**config.mk**
```make
export PLATFORM = asap7
export DESIGN_NAME = hazard_ctrl
export DESIGN_NICKNAME = d
export VERILOG_FILES = /design/src/rtl/pipe_pkg.sv /design/src/rtl/sat_counter.sv /design/src/rtl/hazard_ctrl.sv
export SDC_FILE = /design/constraint.sdc
export NUM_CORES = 1
export LEC_CHECK = 0
export BUFFER_PORTS_ARGS = -buffer_cell BUFx2_ASAP7_75t_R
export CELL_PAD_IN_SITES_DETAIL_PLACEMENT = 0
export CELL_PAD_IN_SITES_GLOBAL_PLACEMENT = 1
export CORE_MARGIN = 0.5
export CORE_UTILIZATION = 30
export CORNER = BC
export CTS_CLUSTER_DIAMETER = 10
export DETAILED_ROUTE_END_ITERATION = 6
export GPL_TIMING_DRIVEN = 0
export PLACE_DENSITY = 0.63
export SLEW_MARGIN = 5
export SYNTH_ARGS = -nofsm -noshare
export SYNTH_HDL_FRONTEND = slang
export SYNTH_HIERARCHICAL = 1
export SYNTH_MINIMUM_KEEP_SIZE = 0
export SYNTH_SLANG_ARGS = --single-unit
```
**constraint.sdc**
```tcl
# times in ps, capacitances in fF
create_clock -name clock -period 564 [get_ports clock]
set_clock_uncertainty 15 [all_clocks]
set_input_delay 28.2 -clock clock [delete_from_list [all_inputs] [get_ports clock]]
set_output_delay 28.2 -clock clock [all_outputs]
set_load 2 [all_outputs]
```
**src/rtl/pipe_pkg.sv**
```systemverilog
// pipe_pkg: shared pipeline-control types, constants and the load-use hazard check
package pipe_pkg;

    typedef enum logic [1:0] {
        RUN      = 2'd0,
        BR_FLUSH = 2'd1,
        MEM_WAIT = 2'd2
    } state_t;

    localparam logic [4:0] REG_ZERO = 5'd0;
    localparam int DEF_FLUSH_CYCLES = 1;
    localparam int DEF_MEM_TIMEOUT = 64;

    // $zero is never a real producer, so a load targeting it cannot create a hazard
    function automatic logic load_use(
        input logic       rden,
        input logic [4:0] ex_rt,
        input logic [4:0] id_rs,
        input logic [4:0] id_rt,
        input logic       uses_rt
    );
        return rden && ex_rt != REG_ZERO && (ex_rt == id_rs || (uses_rt && ex_rt == id_rt));
    endfunction

endpackage

```
**src/rtl/sat_counter.sv**
```systemverilog
// sat_counter: saturating up-counter with synchronous clear
//   clock  in   clock
//   clear  in   synchronous clear to zero (wins over inc)
//   inc    in   count up by one, holding at all-ones
//   count  out  current value
module sat_counter #(
    parameter int W = 16
) (
    input  logic         clock,
    input  logic         clear,
    input  logic         inc,
    output logic [W-1:0] count
);

    always_ff @(posedge clock)
        count <= clear ? '0 : (inc && !(&count)) ? count + W'(1) : count;

endmodule

```
**src/rtl/hazard_ctrl.sv**
```systemverilog
// hazard_ctrl: load-use / branch-flush / memory-wait sequencing for the 5-stage pipeline
//   clock, reset                   clock and synchronous active-high reset
//   ID_RS, ID_RT, ID_UsesRT        source registers of the instruction in ID
//   EX_MEM_RDEN, EX_RT             load in EX and its destination
//   branch_taken                   EX redirects the PC
//   mem_busy                       data memory not ready
//   PC_Write, IFID_Write           PC and IF_ID enables (combinational)
//   IFID_Flush, IDEX_Flush         bubble insertion (combinational)
//   Pipe_Hold                      freeze EX_MEM and MEM_WB (combinational)
//   stall_cnt, flush_cnt, wait_cnt saturating statistics
//   mem_timeout                    sticky memory-wait watchdog
module hazard_ctrl
    import pipe_pkg::*;
#(
    parameter int FLUSH_CYCLES = DEF_FLUSH_CYCLES,
    parameter int MEM_TIMEOUT  = DEF_MEM_TIMEOUT,
    parameter int CNT_W        = 16
) (
    input  logic             clock,
    input  logic             reset,
    input  logic [4:0]       ID_RS,
    input  logic [4:0]       ID_RT,
    input  logic             ID_UsesRT,
    input  logic             EX_MEM_RDEN,
    input  logic [4:0]       EX_RT,
    input  logic             branch_taken,
    input  logic             mem_busy,
    output logic             PC_Write,
    output logic             IFID_Write,
    output logic             IFID_Flush,
    output logic             IDEX_Flush,
    output logic             Pipe_Hold,
    output logic [CNT_W-1:0] stall_cnt,
    output logic [CNT_W-1:0] flush_cnt,
    output logic [CNT_W-1:0] wait_cnt,
    output logic             mem_timeout
);

    localparam int TW = $clog2(MEM_TIMEOUT + 1);

    state_t        state, saved_state, eff_state;
    logic [1:0]    flush_left, saved_left, eff_left;
    logic [TW-1:0] wait_timer;
    logic          do_flush, do_stall;

    // When a memory wait ends, the interrupted state takes effect in the same cycle
    always_comb begin
        eff_state  = (state == MEM_WAIT) ? saved_state : state;
        eff_left   = (state == MEM_WAIT) ? saved_left : flush_left;
        do_flush   = !mem_busy && (eff_state == BR_FLUSH || (eff_state == RUN && branch_taken));
        do_stall   = !mem_busy && eff_state == RUN && !branch_taken &&
                     load_use(EX_MEM_RDEN, EX_RT, ID_RS, ID_RT, ID_UsesRT);
        PC_Write   = !reset && !mem_busy && !do_stall;
        IFID_Write = !reset && !mem_busy && !do_stall;
        IFID_Flush = reset || do_flush;
        IDEX_Flush = reset || do_flush || do_stall;
        Pipe_Hold  = !reset && mem_busy;
    end

    always_ff @(posedge clock) begin
        if (reset) begin
            state       <= RUN;
            flush_left  <= '0;
            saved_state <= RUN;
            saved_left  <= '0;
            wait_timer  <= '0;
            mem_timeout <= 1'b0;
        end else if (mem_busy) begin
            state <= MEM_WAIT;
            if (state != MEM_WAIT) begin
                saved_state <= state;
                saved_left  <= flush_left;
            end
            if (wait_timer != TW'(MEM_TIMEOUT))
                wait_timer <= wait_timer + TW'(1);
            if (wait_timer >= TW'(MEM_TIMEOUT - 1))
                mem_timeout <= 1'b1;
        end else begin
            wait_timer <= '0;
            if (eff_state == BR_FLUSH) begin
                state      <= (eff_left == 2'd1) ? RUN : BR_FLUSH;
                flush_left <= eff_left - 2'd1;
            end else if (branch_taken && FLUSH_CYCLES > 1) begin
                state      <= BR_FLUSH;
                flush_left <= 2'(FLUSH_CYCLES - 1);
            end else begin
                state      <= RUN;
                flush_left <= '0;
            end
        end
    end

    sat_counter #(.W(CNT_W)) u_stall (.clock(clock), .clear(reset), .inc(do_stall), .count(stall_cnt));
    sat_counter #(.W(CNT_W)) u_flush (.clock(clock), .clear(reset), .inc(do_flush), .count(flush_cnt));
    sat_counter #(.W(CNT_W)) u_wait  (.clock(clock), .clear(reset), .inc(!reset && mem_busy), .count(wait_cnt));

endmodule
```
==> flow_metrics.env, run 1 <==
export IMPL_post_synth_top_area_cell="DFFHQNx1"
export IMPL_dr_pass1_iters=3
export IMPL_root_buffer="BUFx4"
export IMPL_dp_slack_ps=298
export IMPL_synthArstFlopShare_pct=0
export IMPL_worst_slack_ps=294
export IMPL_final_cells=609
export IMPL_design_area_um2=63.9
export IMPL_dpl_hpwl_um=813
export IMPL_r2r_end="u_stall/count[13]"
export IMPL_io_buffers=72
export IMPL_syn_area_um2=53.4
export IMPL_grtUsageTotal_pct=6.61
export IMPL_grt_pass1_wl_um=1780
export IMPL_clk_pin_slew_worst_paths_ps=16
export IMPL_drc=0
export IMPL_rsz0062_at_grt="no"
export IMPL_final_cell_mix="87 x BUFx2, 64 x DFFHQNx1, 59 x INVx1"
export IMPL_r2r_cells=8
export IMPL_first_iter_violations=82
export IMPL_switching_share_pct=22.9
export IMPL_cts_buffer_depth=2
export IMPL_yosys_warnings=35
export IMPL_synth_top_area_share_pct=34.9
export IMPL_max_cap_viol_count=0
export IMPL_fill_cells=874
export IMPL_drt_total_wl_um=1090
export IMPL_finalPower_mw=0.350
export IMPL_drt_vias_per_instance=6.60
export IMPL_crit_required_ps=521
export IMPL_fmax_mhz=3700
export IMPL_cts_made_buffers=9
export IMPL_vdd_drop_max_mv=1.51
export IMPL_layout_drive_gt1_share_pct=37.6
export IMPL_ys_ff_latch=64
export IMPL_core_area_um2=176
export IMPL_avgRoutedWirePerCell_um=1.78
export IMPL_io_pins=75
export IMPL_postPlaceCellArea_um2=61.5
export IMPL_start_util_pct=30.4
export IMPL_synth_cells=418
export IMPL_max_slew_margin_pct=84.9
export IMPL_outcome="complete, no violations"
export IMPL_clk_latency_ps=47
export IMPL_postCtsSetupBuffers=0
export IMPL_syn_avg_cell_area_um2=0.128
export IMPL_worstPathArrival_ps=227
export IMPL_synth_flop_cell="DFFHQNx1"
export IMPL_wirelength_m2_um=463
export IMPL_grt_pass1_vias=3844
export IMPL_whs_endpoint="state[1]"
export IMPL_ys_types=40
export IMPL_grt_max_degree=11
export IMPL_core_rowCount=49
export IMPL_cts_tree="built"
export IMPL_dp_cells=588
export IMPL_antenna_left=0
export IMPL_holdWs_ps=3.18
export IMPL_p_sw_mw=0.0800
export IMPL_drv_slew=0
export IMPL_m4WireLength_um=67
export IMPL_pwr_share_comb_pct=8.2
export IMPL_nets=528
export IMPL_diodes=0
export IMPL_final_common_cell="BUFx2"
export IMPL_hp_start="mem_busy"
export IMPL_final_util_pct=36.4
export IMPL_synth_top_cells_by_area="DFFHQNx1 35%, AND3x1 5.7%, AO21x1 5.7%"
export IMPL_r2r_start="state[0]"
export IMPL_period_share_pct=47.9
export IMPL_area_growth_syn_to_layout_pct=19.6
export IMPL_final_hold_viol_count=0
export IMPL_criticalPathCategory="reg -> out"
export IMPL_die_w_um=14.3
export IMPL_grt_overflow=0
export IMPL_hold_depth=4
export IMPL_die_area_um2=206
export IMPL_cp_max_fo=7
export IMPL_period_needed_ps=270
export IMPL_vias=4020
export IMPL_p_int_mw=0.270
export IMPL_p_per_area_nw_per_um2=5470
export IMPL_p_clk_share_pct=42.1
export IMPL_htreeDepth=3
export IMPL_fin_setup_tns_ps=0
export IMPL_place_congestion=0.551
export IMPL_hold_class="in -> reg"
export IMPL_p_leak_nw=41.5
export IMPL_seq_area_frac_synth_pct=34.9
export IMPL_dieHeight_um=14.3
export IMPL_cts_sinks=64
export IMPL_endpoint_kind="output port"
export IMPL_pwr_share_seq_pct=49.7
export IMPL_synth_nets=439
export IMPL_critPathLaunchType="flip-flop"
export IMPL_r2r_slack_ps=297
export IMPL_tightestPinTransition_ps=48.3
export IMPL_finalSetupViolations=0
export IMPL_wl_m3_um=508
## synthesized netlist by cell type, types with 2 or more instances
library cell and number:
AND2x2 12, AND3x1 35, AND3x2 3, AND4x1 8, AND4x2 4, AND5x1 4
AO21x1 35, AO21x2 3, AO31x2 9, AOI211x1 5, AOI21x1 11, AOI221x1 3
BUFx2 7, BUFx6f 7, DFFHQNx1 64, INVx1 59, INVx2 5, NAND2x1 19
NOR2x1 22, NOR3x1 10, OA211x2 4, OA21x2 8, OAI21x1 2, OAI22x1 2
OR2x2 7, OR3x1 14, OR3x2 3, OR3x4 4, OR4x1 15, OR4x2 3
OR5x1 8, OR5x2 3, XNOR2x2 10, XOR2x2 4
## timing repair
item / in CTS / in global routing
hold endpoints to repair: 27 / 0
hold buffers: 6 / 0
gates resized for setup: 0 / 0
## layer usage
layer / vias to the layer above / GRT usage, % / part of all wire, %
M7: - / 0 / 0
M6: 0 / 0 / 0
M5: 0 / 2.46 / 4.2
M4: 62 / 2.71 / 6.2
M3: 165 / 12.2 / 47
M2: 2153 / 15.0 / 43
M1: 1640 / - / -
## cell families (layout without fill, tap and decap cells)
| family | Yosys count | in the layout | synth area share, % |
|---|---|---|---|
| AO/OA/AOI/OAI | 84 | 84 | 19.3 |
| XOR/XNOR | 15 | 15 | 4.53 |
| buffers and inverters | 79 | 172 | 8.40 |
| flip-flops | 64 | 64 | 34.9 |
| AND/OR/NAND/NOR | 176 | 176 | 32.8 |
## cell type report
| class | instances | area [um2] | share of cell area (%) |
|---|---|---|---|
| buffer | 15 | 1.62 | 2.53 |
| clock buffer | 14 | 1.85 | 2.90 |
| clock inverter | 1 | 0.0729 | 0.114 |
| inverter | 64 | 2.87 | 4.49 |
| multi-input combinational | 275 | 30.3 | 47.4 |
| sequential | 64 | 18.7 | 29.2 |
| tap | 98 | 2.86 | 4.47 |
| timing repair buffer | 78 | 5.69 | 8.90 |
## worst max path at each step
| stage | start | to | slack [ps] |
|---|---|---|---|
| 2_1_floorplan | state[0] | u_stall/count[13] | 310 |
| 4_1_cts | state[0] | PC_Write | 294 |
| 3_5_place_dp | state[0] | u_stall/count[13] | 298 |
| 5_1_grt | state[0] | PC_Write | 285 |
| 6_report | state[0] | PC_Write | 294 |
| 3_3_place_gp | state[0] | u_stall/count[13] | 298 |
## worst max-delay path, cell delays in order, from the launching register on
cell	delay [ps]
DFFHQNx1	56
AND2x2	24
OA21x2	18
AND4x1	28
AOI211x1	20
BUFx2	18
BUFx2	15
## flip-flops by register name, summed over array words and instances (netlist names)
name / cells
u_flush/count: 16
u_stall/count: 16
saved_state: 2
u_wait/count: 16
mem_timeout: 1
saved_left: 2
wait_timer: 7
state: 2
flush_left: 2
## power by group through the flow
stage	registers [mW]	logic [mW]	clock network (mW)
after global placement	0.180	0.0278	0
after CTS	0.174	0.0289	0.150
final	0.174	0.0286	0.147
after floorplan	0.180	0.0205	0
after detailed placement	0.180	0.0278	0
after global routing	0.174	0.0299	0.156
Note: power is estimated with default switching activity, not from simulation.
==> inputs of run 2 (changes only) <==
PLACE_DENSITY = 0.65   (was 0.63)
clock period = 224 ps   (was 564 ps; I/O delays follow)
==> flow_metrics.env, run 2 (synthesis gave the netlist of run 1 again) <==
export IMPL_final_util_pct=37.6
export IMPL_max_slew_margin_pct=85.5
export IMPL_layout_drive_gt1_share_pct=40.4
export IMPL_first_iter_violations=79
export IMPL_finalSetupViolations=5
export IMPL_r2r_end="u_stall/count[13]"
export IMPL_drt_total_wl_um=1090
export IMPL_rsz0062_at_grt="yes"
export IMPL_switching_share_pct=22.4
export IMPL_r2r_slack_ps=-9
export IMPL_cp_max_fo=5
export IMPL_dieHeight_um=14.3
export IMPL_io_pins=75
export IMPL_diodes=0
export IMPL_final_common_cell="BUFx2"
export IMPL_clk_pin_slew_worst_paths_ps=16
export IMPL_hold_class="in -> reg"
export IMPL_p_sw_mw=0.201
export IMPL_start_util_pct=30.4
export IMPL_core_rowCount=49
export IMPL_period_share_pct=104
export IMPL_antenna_left=0
export IMPL_io_buffers=72
export IMPL_whs_endpoint="u_flush/count[15]"
export IMPL_nets=545
export IMPL_final_cell_mix="85 x BUFx2, 62 x DFFHQNx1, 59 x INVx1"
export IMPL_tightestPinTransition_ps=46.3
export IMPL_grt_overflow=0
export IMPL_critPathLaunchType="flip-flop"
export IMPL_area_growth_syn_to_layout_pct=23.8
export IMPL_worstPathArrival_ps=263
export IMPL_root_buffer="BUFx4"
export IMPL_cts_tree="built"
export IMPL_cts_sinks=64
export IMPL_p_per_area_nw_per_um2=13600
export IMPL_vias=4129
export IMPL_top_regs="u_flush/count: 16 flops, u_stall/count: 16 flops, u_wait/count: 16 flops"
export IMPL_place_congestion=0.572
export IMPL_seqCellArea_um2=18.7
export IMPL_pwr_share_seq_pct=48.8
export IMPL_criticalPathCategory="reg -> reg"
export IMPL_period_needed_ps=233
export IMPL_dp_slack_ps=-24.6
export IMPL_clk_latency_ps=46
export IMPL_crit_required_ps=253
export IMPL_fmax_mhz=4290
export IMPL_grt_max_degree=11
export IMPL_drc=0
export IMPL_p_leak_nw=44.6
export IMPL_core_area_um2=176
export IMPL_vdd_drop_max_mv=4.21
export IMPL_dpl_hpwl_um=808
export IMPL_hold_depth=5
export IMPL_grtUsageTotal_pct=6.55
export IMPL_drv_slew=0
export IMPL_r2r_start="state[0]"
export IMPL_avgRoutedWirePerCell_um=1.74
export IMPL_drt_vias_per_instance=6.61
export IMPL_final_hold_viol_count=0
export IMPL_dr_pass1_iters=3
export IMPL_cts_buffer_depth=2
export IMPL_htreeDepth=3
export IMPL_fill_cells=897
export IMPL_cts_made_buffers=9
export IMPL_outcome="finished with violations"
export IMPL_grt_pass1_vias=3971
export IMPL_finalPower_mw=0.898
export IMPL_grt_pass1_wl_um=1770
export IMPL_endpoint_kind="flip-flop"
export IMPL_violations="setup timing"
export IMPL_max_cap_viol_count=0
export IMPL_die_w_um=14.3
export IMPL_worst_slack_ps=-9.09
export IMPL_pwr_share_comb_pct=8.6
export IMPL_die_area_um2=206
export IMPL_r2r_cells=8
export IMPL_p_int_mw=0.697
export IMPL_p_clk_share_pct=42.6
export IMPL_hp_start="reset"
export IMPL_multi_input_area_um2=30.8
[run 2: cell count changes in the layout (fill, tap and decap cells not counted), moves of 2 or more]
| cell | before | now |
|---|---|---|
| DFFHQNx1 | 64 | 62 |
| BUFx3 | 1 | 17 |
| BUFx6f | 7 | 9 |
| DFFHQNx2 | 0 | 2 |
| AND2x2 | 12 | 9 |
| BUFx2 | 87 | 85 |
| AND2x4 | 1 | 4 |
| INVx2 | 5 | 3 |
[run 2: worst max-delay path by stage]
stage                         from  slack [ps]                end
after detailed placement  state[1]         -25  u_stall/count[13]
after CTS                 state[0]          -8  u_stall/count[13]
after global routing      state[0]         -13  u_stall/count[13]
after global placement    state[1]         -25  u_stall/count[13]
after floorplan           state[0]         -14  u_stall/count[13]
final                     state[0]          -9  u_stall/count[13]
[run 2: per-stage QoR]
stage	TNS, ps	instance area (um2)	instances	hold WS (ps)
CTS	-30.6	65.3	620	4.13
floorplan	-36.6	53.6	418	6.31
global placement	-162	61.7	588	9.29
detailed placement	-172	61.7	588	9.62
finish	-22.7	66.1	625	5.57
global route	-55.4	66.1	625	5.75
[run 2: area by class of cell]
class / count / share of cell area [%]
flip-flops and latches: 64 / 28.3
clock buffers: 13 / 2.87
well taps: 98 / 4.32
repair buffers: 96 / 11.2
clock inverters: 1 / 0.110
plain buffers: 14 / 2.34
multi-input cells: 275 / 46.5
inverters: 64 / 4.43
[run 2: routing by layer]
layer  wire (um)  track usage, %  vias up  share of wire [%]
M1             -               -     1672                  -
M2           439            14.2     2213                 40
M3           550            13.2      185                 50
M4            62            2.25       59                5.7
M5            39            2.20        0                3.6
M6             0               0        0                  0
M7             0               0        -                  0
[run 2: what timing repair did]
action	in CTS	in global routing
pin swaps	8	7
hold buffers	9	0
endpoints found under the hold margin	34	0
gates resized for setup	4	7
setup endpoints to repair	17	15
setup buffers	10	5
[run 2: power by group through the flow]
stage / Clock [mW] / Combinational, mW / Sequential [mW]
after floorplan: 0 / 0.0518 / 0.453
after global placement: 0 / 0.0698 / 0.453
after detailed placement: 0 / 0.0700 / 0.453
after CTS: 0.388 / 0.0759 / 0.438
after global routing: 0.399 / 0.0810 / 0.438
final: 0.382 / 0.0776 / 0.438
[run 2: worst max-delay path, stage by stage (launching register included)]
cell	delay [ps]
DFFHQNx2	47
AND2x4	16
OA21x2	16
AND4x1	28
AND2x4	18
INVx5	7
OR4x1	33
OR4x1	31
AO21x2	18
